**src/rtl/ser2par16_if.sv**
```systemverilog
// Serial-in / parallel-out bus for ser2par16: frame control and serial stream in,
// assembled word plus capture/busy/error status out.
interface ser2par16_if #(
    parameter int WIDTH = 16
);
    logic             start;
    logic             abort;
    logic             sdata_vld;
    logic             sdata;
    logic [WIDTH-1:0] par_D;
    logic             cap_EN;
    logic             busy;
    logic             err;

    modport master (
        output start, abort, sdata_vld, sdata,
        input  par_D, cap_EN, busy, err
    );

    modport slave (
        input  start, abort, sdata_vld, sdata,
        output par_D, cap_EN, busy, err
    );
endinterface

```
**src/rtl/ser2par16.sv**
```systemverilog
// Assembles a WIDTH-bit word from a valid-qualified serial stream and strobes cap_EN
// for one cycle so a downstream enabled register captures each completed word.
module ser2par16 #(
    parameter int WIDTH     = 16,
    parameter bit MSB_FIRST = 1'b0
) (
    input logic        clk,
    input logic        CLRN,
    ser2par16_if.slave bus
);
    localparam int CW = $clog2(WIDTH) + 1;

    typedef enum logic [1:0] {IDLE, SHIFT, DONE} state_t;

    state_t           state;
    logic [WIDTH-1:0] sreg;
    logic [WIDTH-1:0] shifted;
    logic [CW-1:0]    count;
    logic             cap_en;
    logic             busy_r;
    logic             err_r;
    logic             last_bit;

    generate
        if (MSB_FIRST) begin : g_msb
            assign shifted = {sreg[WIDTH-2:0], bus.sdata};
        end else begin : g_lsb
            assign shifted = {bus.sdata, sreg[WIDTH-1:1]};
        end
    endgenerate

    assign last_bit = (count == CW'(WIDTH - 1));

    // cap_EN and busy are registered alongside the state they decode, so every branch
    // that picks a next state also sets the matching status bit.
    always_ff @(posedge clk or negedge CLRN) begin
        if (!CLRN) begin
            state  <= IDLE;
            sreg   <= '0;
            count  <= '0;
            cap_en <= 1'b0;
            busy_r <= 1'b0;
            err_r  <= 1'b0;
        end else begin
            cap_en <= 1'b0;
            busy_r <= 1'b0;
            err_r  <= 1'b0;
            case (state)
                IDLE: begin
                    if (bus.abort) begin
                        count <= '0;
                    end else if (bus.start) begin
                        state  <= SHIFT;
                        sreg   <= '0;
                        count  <= '0;
                        busy_r <= 1'b1;
                    end else if (bus.sdata_vld) begin
                        err_r <= 1'b1;
                    end
                end
                SHIFT: begin
                    if (bus.abort) begin
                        state <= IDLE;
                        count <= '0;
                    end else begin
                        if (bus.start) begin
                            err_r <= 1'b1;
                        end
                        if (bus.sdata_vld) begin
                            sreg  <= shifted;
                            count <= count + CW'(1);
                            if (last_bit) begin
                                state  <= DONE;
                                cap_en <= 1'b1;
                            end else begin
                                busy_r <= 1'b1;
                            end
                        end else begin
                            busy_r <= 1'b1;
                        end
                    end
                end
                DONE: begin
                    // The completed word is still on par_D during this cycle; a restart
                    // clears sreg only at its end, after downstream has captured it.
                    if (bus.abort) begin
                        state <= IDLE;
                        count <= '0;
                    end else if (bus.start) begin
                        state  <= SHIFT;
                        sreg   <= '0;
                        count  <= '0;
                        busy_r <= 1'b1;
                    end else begin
                        state <= IDLE;
                        if (bus.sdata_vld) begin
                            err_r <= 1'b1;
                        end
                    end
                end
                default: begin
                    state <= IDLE;
                    count <= '0;
                end
            endcase
        end
    end

    assign bus.par_D  = sreg;
    assign bus.cap_EN = cap_en;
    assign bus.busy   = busy_r;
    assign bus.err    = err_r;
endmodule

```
**src/flat_wrapper.sv**
```systemverilog
// flat-port wrapper written by rule: the top's interface ports become plain ports
module ser2par16_flat 
#(
    parameter int WIDTH     = 16,
    parameter bit MSB_FIRST = 1'b0
)
  (clk, CLRN, bus_start, bus_abort, bus_sdata_vld, bus_sdata, bus_par_D, bus_cap_EN, bus_busy, bus_err);
  ser2par16_if #(.WIDTH(WIDTH)) bus_i ();
  input logic clk;
  input logic CLRN;
  input wire logic [$bits(bus_i.start)-1:0] bus_start;
  input wire logic [$bits(bus_i.abort)-1:0] bus_abort;
  input wire logic [$bits(bus_i.sdata_vld)-1:0] bus_sdata_vld;
  input wire logic [$bits(bus_i.sdata)-1:0] bus_sdata;
  output wire logic [$bits(bus_i.par_D)-1:0] bus_par_D;
  output wire logic [$bits(bus_i.cap_EN)-1:0] bus_cap_EN;
  output wire logic [$bits(bus_i.busy)-1:0] bus_busy;
  output wire logic [$bits(bus_i.err)-1:0] bus_err;
  assign bus_i.start = bus_start;
  assign bus_i.abort = bus_abort;
  assign bus_i.sdata_vld = bus_sdata_vld;
  assign bus_i.sdata = bus_sdata;
  assign bus_par_D = bus_i.par_D;
  assign bus_cap_EN = bus_i.cap_EN;
  assign bus_busy = bus_i.busy;
  assign bus_err = bus_i.err;
  ser2par16 #(.WIDTH(WIDTH), .MSB_FIRST(MSB_FIRST)) u_core (.clk(clk), .CLRN(CLRN), .bus(bus_i));
endmodule
```
**config.mk**
```make
export PLATFORM = ihp-sg13g2
export DESIGN_NAME = ser2par16_flat
export DESIGN_NICKNAME = d
export VERILOG_FILES = /design/src/rtl/ser2par16_if.sv /design/src/rtl/ser2par16.sv /design/src/flat_wrapper.sv
export SDC_FILE = /design/constraint.sdc
export NUM_CORES = 1
export LEC_CHECK = 0
export ABC_AREA = 0
export BUFFER_PORTS_ARGS = -buffer_cell sg13g2_buf_4
export CAP_MARGIN = 20
export CELL_PAD_IN_SITES_DETAIL_PLACEMENT = 1
export CELL_PAD_IN_SITES_GLOBAL_PLACEMENT = 1
export CORE_MARGIN = 18
export CORE_UTILIZATION = 47
export CTS_CLUSTER_SIZE = 4
export DETAILED_ROUTE_END_ITERATION = 10
export PLACE_DENSITY = 0.82
export SLEW_MARGIN = 5
export SYNTH_ARGS = -nofsm -noshare
export SYNTH_HDL_FRONTEND = slang
export SYNTH_SLANG_ARGS = --single-unit
```
**constraint.sdc**
```tcl
create_clock -name clk -period 2.2 [get_ports clk]
set_input_delay 0.44 -clock clk [delete_from_list [all_inputs] [get_ports clk]]
set_output_delay 0.44 -clock clk [all_outputs]
set_load 0.02 [all_outputs]
```
==> results.sh, run 1 <==
export IMPL_outcome="finished clean"
export IMPL_worstSetupStartpointType="input port"
export IMPL_cpMaxStageDelayCell="nand3_1"
export IMPL_die_width_um=104
export IMPL_worstMarginPinSlew_ns=0.273
export IMPL_dp_hpwl_um=3060
export IMPL_ant_nets=0
export IMPL_setup_viol=0
export IMPL_power_frac_clock_pct=17.7
export IMPL_ios=25
export IMPL_ir_drop_mv=12.4
export IMPL_cap_violations=0
export IMPL_antenna_found_initial=0
export IMPL_grt_pass1_wl_um=6520
export IMPL_reg2reg_from="u_core.count[0]"
export IMPL_synth_area_top_cells="dfrbpq_1 58%, nand2_1 11%, o21ai_1 7.9%, buf_16 4.2%, a21oi_1 2.5%"
export IMPL_rsz0062_at_grt="no"
export IMPL_hold_start="u_core.bus.par_D[1]"
export IMPL_clockBufferDepth=2
export IMPL_internal_power_w=0.000712
export IMPL_final_cell_mix="34 x nand2_1, 26 x dfrbpq_1, 24 x buf_4"
export IMPL_synth_area_sq_um=2180
export IMPL_grt_usage_pct=5.61
export IMPL_required_ns=2.28
export IMPL_skew_ns=0.0116
export IMPL_via_per_inst=6.01
export IMPL_cts_made_buffers=5
export IMPL_detail_route_wirelength_um=3960
export IMPL_ys_ff_latch=26
export IMPL_synth_top_area_cell="dfrbpq_1"
export IMPL_drc=0
export IMPL_finalSetupTns_ns=0
export IMPL_cp_startpoint="bus_sdata_vld"
export IMPL_nets=159
export IMPL_cp_arrival_ns=1.12
export IMPL_die_y_um=104
export IMPL_overflow=0
export IMPL_gp_congestion=0.458
export IMPL_post_place_ws_ns=0.977
export IMPL_p_comb_share_pct=6.7
export IMPL_h_tree_depth=2
export IMPL_clkTransAtPathRegs_ns=0.07
export IMPL_slew_viol_final=0
export IMPL_cts_hold_buf=0
export IMPL_post_route_period_util_pct=47.2
export IMPL_grt_max_degree=9
export IMPL_finalHoldViolCount=0
export IMPL_layout_commonest_cell="nand2_1"
export IMPL_slew_headroom_pct=89.1
export IMPL_p_leak_nw=114
export IMPL_fin_util_pct=57.6
export IMPL_first_pass_iters=4
export IMPL_root_buffer="buf_2"
export IMPL_syn_num_nets=124
export IMPL_design_area_sq_um=2500
export IMPL_setup_ws_ns=1.16
export IMPL_layout_drive_gt1_share_pct=20.3
export IMPL_crit_chain="buf_4 > nand3_1 > nor2_1 > o21ai_1 > a21oi_1"
export IMPL_hold_class="register to register"
export IMPL_cp_slowest_stage_delay_ns=0.25
export IMPL_taps=0
export IMPL_synth_avg_cell_area_sq_um=18.5
export IMPL_register_area_sq_um=1270
export IMPL_grt_pass1_vias=980
export IMPL_r2r_setup_slack_ns=1.19
export IMPL_drv_fanout=0
export IMPL_post_cts_setup_buffers=0
export IMPL_diodes=0
export IMPL_cts_tree="done"
export IMPL_swShare_pct=16.7
export IMPL_nFillCells=289
export IMPL_crit_type="input port to register"
export IMPL_start_util_pct=50.2
export IMPL_cts_resized=0
export IMPL_drt_iter0_drc=53
export IMPL_clk_latency_ns=0.22
export IMPL_die_area_sq_um=10800
export IMPL_path_max_fanout=6
export IMPL_power_density_nw_per_um2=341
export IMPL_syn_to_final_growth_pct=14.7
export IMPL_yosysUniqueCellTypes=22
export IMPL_power_switching_w=0.000143
export IMPL_yosys_warnings=1
export IMPL_multi_input_area_sq_um=740
export IMPL_vias=920
export IMPL_finalCriticalPeriod_ns=1.04
export IMPL_ys_seq_area_share_pct=58.4
export IMPL_max_freq_ghz=0.964
export IMPL_critPathCaptureType="register"
export IMPL_seq_power_share_pct=75.6
export IMPL_cts_sinks=26
export IMPL_wl_per_cell_um=25.9
export IMPL_rows=17
export IMPL_core_sq_um=4350
export IMPL_netlist_instances=118
export IMPL_placed_area_sq_um=2450
export IMPL_synthDominantCellAreaShare_pct=58.4
export IMPL_numPortBuffers=24
kinds of logic after synthesis:
group | count (synthesis) | synth area share, %
simple gates | 52 | 19.5
compound gates | 30 | 13.0
flops | 26 | 58.4
buf+inv | 8 | 7.73
xor+xnor | 2 | 1.33
worst paths after layout:
check | end | cells after the start
hold / removal | u_core.bus.par_D[1] | 2
setup / recovery | u_core.count[4] | 5
max in group asynchronous | u_core.state[0] | 3
setup reg to reg | u_core.count[4] | 4
min in group asynchronous | u_core.bus.par_D[10] | 1
hold reg to reg | u_core.bus.par_D[1] | 2
per-layer routing:
| metal | routed length, um | vias to the layer above | GRT usage (%) |
|---|---|---|---|
| Metal1 | - | 487 | - |
| Metal2 | 2320 | 429 | 15.2 |
| Metal3 | 1610 | 4 | 8.15 |
| Metal4 | 27 | 0 | 0 |
| Metal5 | 0 | - | 0 |
cells in the mapped netlist:
library cell	instances
nor2_1	7
nor4_1	2
buf_8	2
nand3b_1	3
o21ai_1	19
buf_16	2
buf_2	2
a22oi_1	3
nand2b_2	1
xor2_1	1
nor2b_2	1
nand2b_1	1
buf_1	1
a21o_1	2
nand3_1	1
and4_1	1
nand2_1	34
dfrbpq_1	26
a21oi_1	6
nor3_1	1
inv_1	1
xnor2_1	1
critical path, delay by kind of cell:
kind / cells / cell delay (ns)
AND/OR/NAND/NOR: 2 / 0.38
AO/OA/AOI/OAI: 2 / 0.21
buffers and inverters: 1 / 0.08
sequential cells by signal, indices dropped and copies added, names as in the netlist:
register,count
u_core.bus.cap_EN,1
u_core.count,5
u_core.bus.busy,1
u_core.bus.err,1
u_core.bus.par_D,16
u_core.state,2
power by group through the flow:
| stage | sequential (W) | clock [W] | combinational (W) |
|---|---|---|---|
| 3_5_place_dp | 0.000661 | 0 | 0.0000576 |
| 4_1_cts | 0.000646 | 0.000155 | 0.0000577 |
| 3_3_place_gp | 0.000661 | 0 | 0.0000548 |
| 6_report | 0.000647 | 0.000151 | 0.0000572 |
| 5_1_grt | 0.000645 | 0.000173 | 0.0000635 |
| 2_1_floorplan | 0.000664 | 0 | 0.0000403 |
metrics by stage:
| stage | cells | power, W | hold slack, ns |
|---|---|---|---|
| after floorplan | 118 | 0.000704 | 0.281 |
| after global routing | 153 | 0.000882 | 0.338 |
| after detailed placement | 146 | 0.000718 | 0.293 |
| final | 153 | 0.000855 | 0.312 |
| after global placement | 146 | 0.000716 | 0.276 |
| after CTS | 153 | 0.000859 | 0.314 |
final cells by class:
| class | instances | area share (%) |
|---|---|---|
| Sequential cell | 26 | 50.9 |
| Clock buffer | 5 | 1.81 |
| Multi-Input combinational cell | 84 | 29.6 |
| Timing Repair Buffer | 35 | 17.1 |
| Clock inverter | 2 | 0.435 |
| Inverter | 1 | 0.217 |
No activity file was read; power rests on OpenSTA's default activity.
==> inputs of run 2 (changes only) <==
- CORE_UTILIZATION: 47 -> 44
- PLACE_DENSITY: 0.82 -> 0.78
- clock period: 2.2 -> 1 ns (I/O delays scaled with it)
==> run 2 against run 1 <==
Net effect: register-to-register slack got worse by 1.1 ns; critical path type is now register to register; combinational power rose by 130%; sequential cell count did not move; utilization fell by 3.4 points; largest cell class unchanged; final cell count rose by 2.6%; first-iteration DRC count rose by 85%; critical endpoint is now u_core.bus.par_D[15]; design area rose by 3.1%.
==> results.sh, run 2 (synthesis results as in run 1) <==
export IMPL_syn_to_final_growth_pct=18.3
export IMPL_rows=18
export IMPL_hold_class="input port to register"
export IMPL_grt_pass1_vias=996
export IMPL_die_width_um=106
export IMPL_skew_ns=0.00529
export IMPL_h_tree_depth=2
export IMPL_post_route_period_util_pct=95.1
export IMPL_required_ns=1.07
export IMPL_finalHoldViolCount=0
export IMPL_diodes=0
export IMPL_p_leak_nw=136
export IMPL_antenna_found_initial=0
export IMPL_cts_tree="done"
export IMPL_numPortBuffers=24
export IMPL_ios=25
export IMPL_overflow=0
export IMPL_largest_register_ffs=16
export IMPL_drc=0
export IMPL_crit_type="register to register"
export IMPL_first_pass_iters=4
export IMPL_vias=950
export IMPL_ir_drop_mv=6.25
export IMPL_slew_headroom_pct=89.8
export IMPL_max_freq_ghz=1.05
export IMPL_path_max_fanout=8
export IMPL_post_place_ws_ns=0.0350
export IMPL_dp_hpwl_um=3220
export IMPL_drt_iter0_drc=98
export IMPL_cap_violations=0
export IMPL_gp_congestion=0.471
export IMPL_clkTransAtPathRegs_ns=0.05
export IMPL_setup_ws_ns=0.0495
export IMPL_grt_max_degree=9
export IMPL_die_y_um=106
export IMPL_setup_viol=0
export IMPL_worstMarginPinSlew_ns=0.255
export IMPL_layout_commonest_cell="nand2_1"
export IMPL_outcome="finished clean"
export IMPL_die_area_sq_um=11300
export IMPL_grt_usage_pct=5.43
export IMPL_power_density_nw_per_um2=766
export IMPL_layout_drive_gt1_share_pct=23.6
export IMPL_nFillCells=316
export IMPL_start_util_pct=45.8
export IMPL_fin_util_pct=54.1
export IMPL_clockBufferDepth=2
export IMPL_worstSetupStartpointType="register"
export IMPL_finalCriticalPeriod_ns=0.951
export IMPL_critPathCaptureType="register"
export IMPL_ant_nets=0
export IMPL_core_sq_um=4770
export IMPL_cts_hold_buf=0
export IMPL_nets=163
export IMPL_wl_per_cell_um=25.9
export IMPL_taps=0
export IMPL_finalSetupTns_ns=0
export IMPL_detail_route_wirelength_um=4070
export IMPL_placed_area_sq_um=2470
export IMPL_clk_latency_ns=0.20
export IMPL_design_area_sq_um=2580
export IMPL_via_per_inst=6.05
export IMPL_final_cell_mix="34 x nand2_1, 31 x buf_4, 26 x dfrbpq_1"
export IMPL_cts_sinks=26
export IMPL_slew_viol_final=0
export IMPL_root_buffer="buf_4"
export IMPL_cts_made_buffers=5
export IMPL_grt_pass1_wl_um=6510
export IMPL_power_w=0.00198
export IMPL_cp_arrival_ns=1.02
export IMPL_drv_fanout=0
## run 2: per-stage QoR
step,instances,hold slack (ns)
finish,157,0.162
global route,157,0.155
CTS,155,0.154
detailed placement,148,0.284
global placement,148,0.275
floorplan,118,0.281
## run 2: metal layers
layer   wire length (um)  track usage (%)  up-vias
Metal2              2400             15.2      439
Metal1                 -                -      499
Metal5                 0                0        -
Metal4                47                0        0
Metal3              1630             7.49       12
## run 2: path summary, 6_finish.rpt
path	endpoint	startpoint	slack, ns	depth (start not counted)
min	u_core.bus.busy	bus_abort	0.16	2
max	u_core.bus.par_D[15]	u_core.state[0]	0.05	4
min in group asynchronous	u_core.bus.par_D[15]	CLRN	0.22	1
min reg2reg	u_core.bus.par_D[0]	u_core.bus.par_D[0]	0.29	2
max reg2reg	u_core.bus.par_D[15]	u_core.state[0]	0.05	4
max in group asynchronous	u_core.bus.par_D[0]	CLRN	0.50	2
## run 2: layout make-up
class	instances	area, sq um	area share, %
clock buffers	5	72.6	2.81
clock inverters	2	10.9	0.422
inverters	1	5.44	0.211
multi-input cells	84	742	28.7
flip-flops and latches	26	1270	49.3
repair buffers	39	477	18.5
## run 2: power breakdown
group | internal [W] | switching, W
registers | 0.00142 | 0.0000102
logic | 0.0000523 | 0.0000810
clock network | 0.000191 | 0.000219
total | 0.00167 | 0.000310
## run 2: what timing repair did
item / in CTS / in global routing
setup buffers: 0 / 2
endpoints found under the setup margin: 0 / 18
resized for setup: 0 / 2
## run 2: worst max-delay path, cell delays in order, from the launching register on
cell      delay [ns]
dfrbpq_1        0.24
nor2b_2         0.22
buf_1           0.18
nand2_1         0.08
o21ai_1         0.10
==> inputs of run 3 (changes only) <==
- ABC_AREA: 0 -> 1
- CORE_UTILIZATION: 44 -> 42
- PLACE_DENSITY: 0.78 -> 0.76
==> run 3 against run 2 <==
Net effect: clock-buffer cell count did not move; sequential share of layout area fell by 2.6 points; via count rose by 6.1%; routed wire length rose by 2.4%; largest power group unchanged; clock power rose by 3%; sequential power rose by 6%; critical endpoint unchanged; sequential cell count did not move.
==> results.sh, run 3 <==
export IMPL_worstSetupStartpointType="register"
export IMPL_nFillCells=362
export IMPL_netlist_instances=144
export IMPL_skew_ns=0.00472
export IMPL_ys_ff_latch=26
export IMPL_grt_max_degree=9
export IMPL_grt_pass1_vias=1095
export IMPL_yosysUniqueCellTypes=16
export IMPL_yosysMostFrequentCell="nand2_1"
export IMPL_path_max_fanout=5
export IMPL_synthSimpleGateAreaFrac_pct=23.9
export IMPL_overflow=0
export IMPL_drt_iter0_drc=29
export IMPL_synthMuxAreaShare_pct=0
export IMPL_numPortBuffers=24
export IMPL_ys_seq_area_share_pct=57.2
export IMPL_dp_cells=179
export IMPL_synth_area_top_cells="dfrbpq_1 57%, nand2_1 11%, o21ai_1 7.7%, inv_1 5.9%, nor2_1 5.9%"
export IMPL_synthDominantCellAreaShare_pct=57.2
export IMPL_outcome="finished clean"
export IMPL_ant_nets=0
export IMPL_die_y_um=109
export IMPL_antenna_found_initial=0
export IMPL_layout_commonest_cell="nand2_1"
export IMPL_first_pass_iters=4
export IMPL_synth_top_area_cell="dfrbpq_1"
export IMPL_drv_fanout=0
export IMPL_rsz0062_at_grt="yes"
export IMPL_p_leak_nw=150
export IMPL_final_cell_mix="33 x nand2_1, 31 x buf_4, 26 x inv_1, 26 x dfrbpq_1, 19 x o21ai_1"
export IMPL_cpMaxStageDelayCell="dfrbpq_1"
export IMPL_dp_hpwl_um=3320
export IMPL_cp_arrival_ns=1.00
export IMPL_critPathBufInv=1
export IMPL_synth_comb_area_leader="simple AND/OR/NAND/NOR gates"
export IMPL_gp_congestion=0.489
export IMPL_core_sq_um=5210
export IMPL_largest_register_ffs=16
export IMPL_clkTransAtPathRegs_ns=0.05
export IMPL_cp_top_family="simple AND/OR/NAND/NOR gates"
export IMPL_cts_tree="done"
export IMPL_worstMarginPinSlew_ns=0.158
export IMPL_synth_avg_cell_area_sq_um=15.5
export IMPL_syn_num_nets=150
export IMPL_rows=19
export IMPL_crit_type="register to register"
export IMPL_nets=194
export IMPL_cts_made_buffers=5
export IMPL_slew_viol_final=0
export IMPL_ios=25
export IMPL_setup_viol=0
export IMPL_grt_usage_pct=5.29
export IMPL_yosys_top_cells_count="33 x nand2_1, 26 x dfrbpq_1, 24 x inv_1"
export IMPL_cp_slowest_stage_delay_ns=0.21
export IMPL_syn_to_final_growth_pct=22.5
export IMPL_root_buffer="buf_4"
export IMPL_ir_drop_mv=3.91
export IMPL_cpMostUsedCell="nand2_2"
export IMPL_die_width_um=109
export IMPL_diodes=0
export IMPL_h_tree_depth=2
export IMPL_hold_class="input port to register"
export IMPL_slew_headroom_pct=93.7
export IMPL_crit_chain="nand2_2 > nor2_2 > nand2_2 > nand2_2 > buf_2 > nand2_1 > o21ai_1"
export IMPL_power_density_nw_per_um2=827
export IMPL_cts_sinks=26
export IMPL_synth_ff_type="dfrbpq_1"
export IMPL_post_route_period_util_pct=93.7
export IMPL_taps=0
export IMPL_stdcell_count=188
export IMPL_finalHoldViolCount=0
export IMPL_vias=1008
export IMPL_die_area_sq_um=11800
export IMPL_max_freq_ghz=1.07
export IMPL_detail_route_wirelength_um=4170
export IMPL_wl_per_cell_um=22.2
export IMPL_critPathCaptureType="register"
export IMPL_clk_latency_ns=0.20
export IMPL_synth_compound_area_share_pct=8.56
export IMPL_grt_pass1_wl_um=6970
export IMPL_required_ns=1.06
export IMPL_start_util_pct=42.8
export IMPL_post_place_ws_ns=0.0274
export IMPL_setup_ws_ns=0.0634
export IMPL_layout_drive_gt1_share_pct=22.3
export IMPL_synth_area_sq_um=2230
export IMPL_synth_xor_area_share_pct=0.652
export IMPL_via_per_inst=5.36
export IMPL_clockBufferDepth=2
export IMPL_drc=0
export IMPL_yosys_warnings=1
export IMPL_cap_violations=0
export IMPL_finalCriticalPeriod_ns=0.937
==> run 3: cell count changes after synthesis, sizes merged <==
cell    previous run  this run
inv                1        25
and4               1         0
nor2b              1         3
nand3b             3         2
nand2             34        37
nor4               2         0
a21o               2         0
a22oi              3         0
nor2               7        19
nand2b             2         0
buf                7         4
nand3              1         5
xnor2              1         0
a21oi              6         2
==> run 3: cells by family (layout without fill, tap and decap cells) <==
logic type                after synthesis  count (layout)
AOI/OAI and AO/OA                      21              21
DFF                                    26              26
and+or+nand+nor                        67              67
buffers and inverters                  29              73
xor gates and xnor gates                1               1
==> run 3: cell type report <==
type / instances / area [sq um] / share of cell area [%]
Clock buffer: 5 / 72.6 / 2.66
Timing Repair Buffer: 41 / 495 / 18.2
Inverter: 25 / 138 / 5.06
Multi-Input combinational cell: 89 / 737 / 27.0
Sequential cell: 26 / 1270 / 46.7
Clock inverter: 2 / 10.9 / 0.399
==> run 3: worst paths after layout <==
kind	startpoint	end	slack (ns)	cells after the start
max	u_core.state[0]	u_core.bus.par_D[15]	0.06	7
min	bus_start	u_core.bus.err	0.19	3
max reg2reg	u_core.state[0]	u_core.bus.par_D[15]	0.06	7
min reg2reg	u_core.bus.par_D[0]	u_core.bus.par_D[0]	0.31	2
max in group asynchronous	CLRN	u_core.bus.par_D[8]	0.59	2
min in group asynchronous	CLRN	u_core.count[4]	0.20	1
==> run 3: metal layers <==
| metal | wire [um] | track usage, % |
|---|---|---|
| Metal4 | 27 | 0 |
| Metal2 | 2350 | 13.9 |
| Metal5 | 0 | 0 |
| Metal3 | 1790 | 8.05 |
==> run 3: through the flow <==
| stage | setup TNS (ns) | utilization, % | instance area [sq um] | hold slack [ns] | total power [W] |
|---|---|---|---|---|---|
| final | 0 | 52.4 | 2730 | 0.192 | 0.00225 |
| after global routing | -0.000918 | 52.4 | 2730 | 0.178 | 0.00234 |
| after CTS | 0 | 51.8 | 2690 | 0.186 | 0.00225 |
| after detailed placement | 0 | 50.2 | 2610 | 0.294 | 0.00184 |
| after global placement | 0 | 50.2 | 2610 | 0.292 | 0.00182 |
| after floorplan | 0 | - | 2230 | 0.282 | 0.00172 |
==> run 3: worst register-to-register path: cells and delay by family (launching register included) <==
| kind | cells | stage delay, ns |
|---|---|---|
| and+or+nand+nor | 5 | 0.41 |
| AOI/OAI and AO/OA | 1 | 0.05 |
| buffers and inverters | 1 | 0.12 |
| DFF | 1 | 0.21 |
==> run 3: power breakdown <==
part / switching, W / total (W) / internal (W)
Clock: 0.000233 / 0.000424 / 0.000191
Sequential: 0.0000277 / 0.00152 / 0.00150
Combinational: 0.000184 / 0.000307 / 0.000123
Total: 0.000444 / 0.00225 / 0.00181
==> run 3: repair_timing <==
action / in CTS / in global routing
gates resized for setup: 0 / 6
setup endpoints to repair: 0 / 16
setup buffers: 0 / 2
hold buffers: 0 / 0
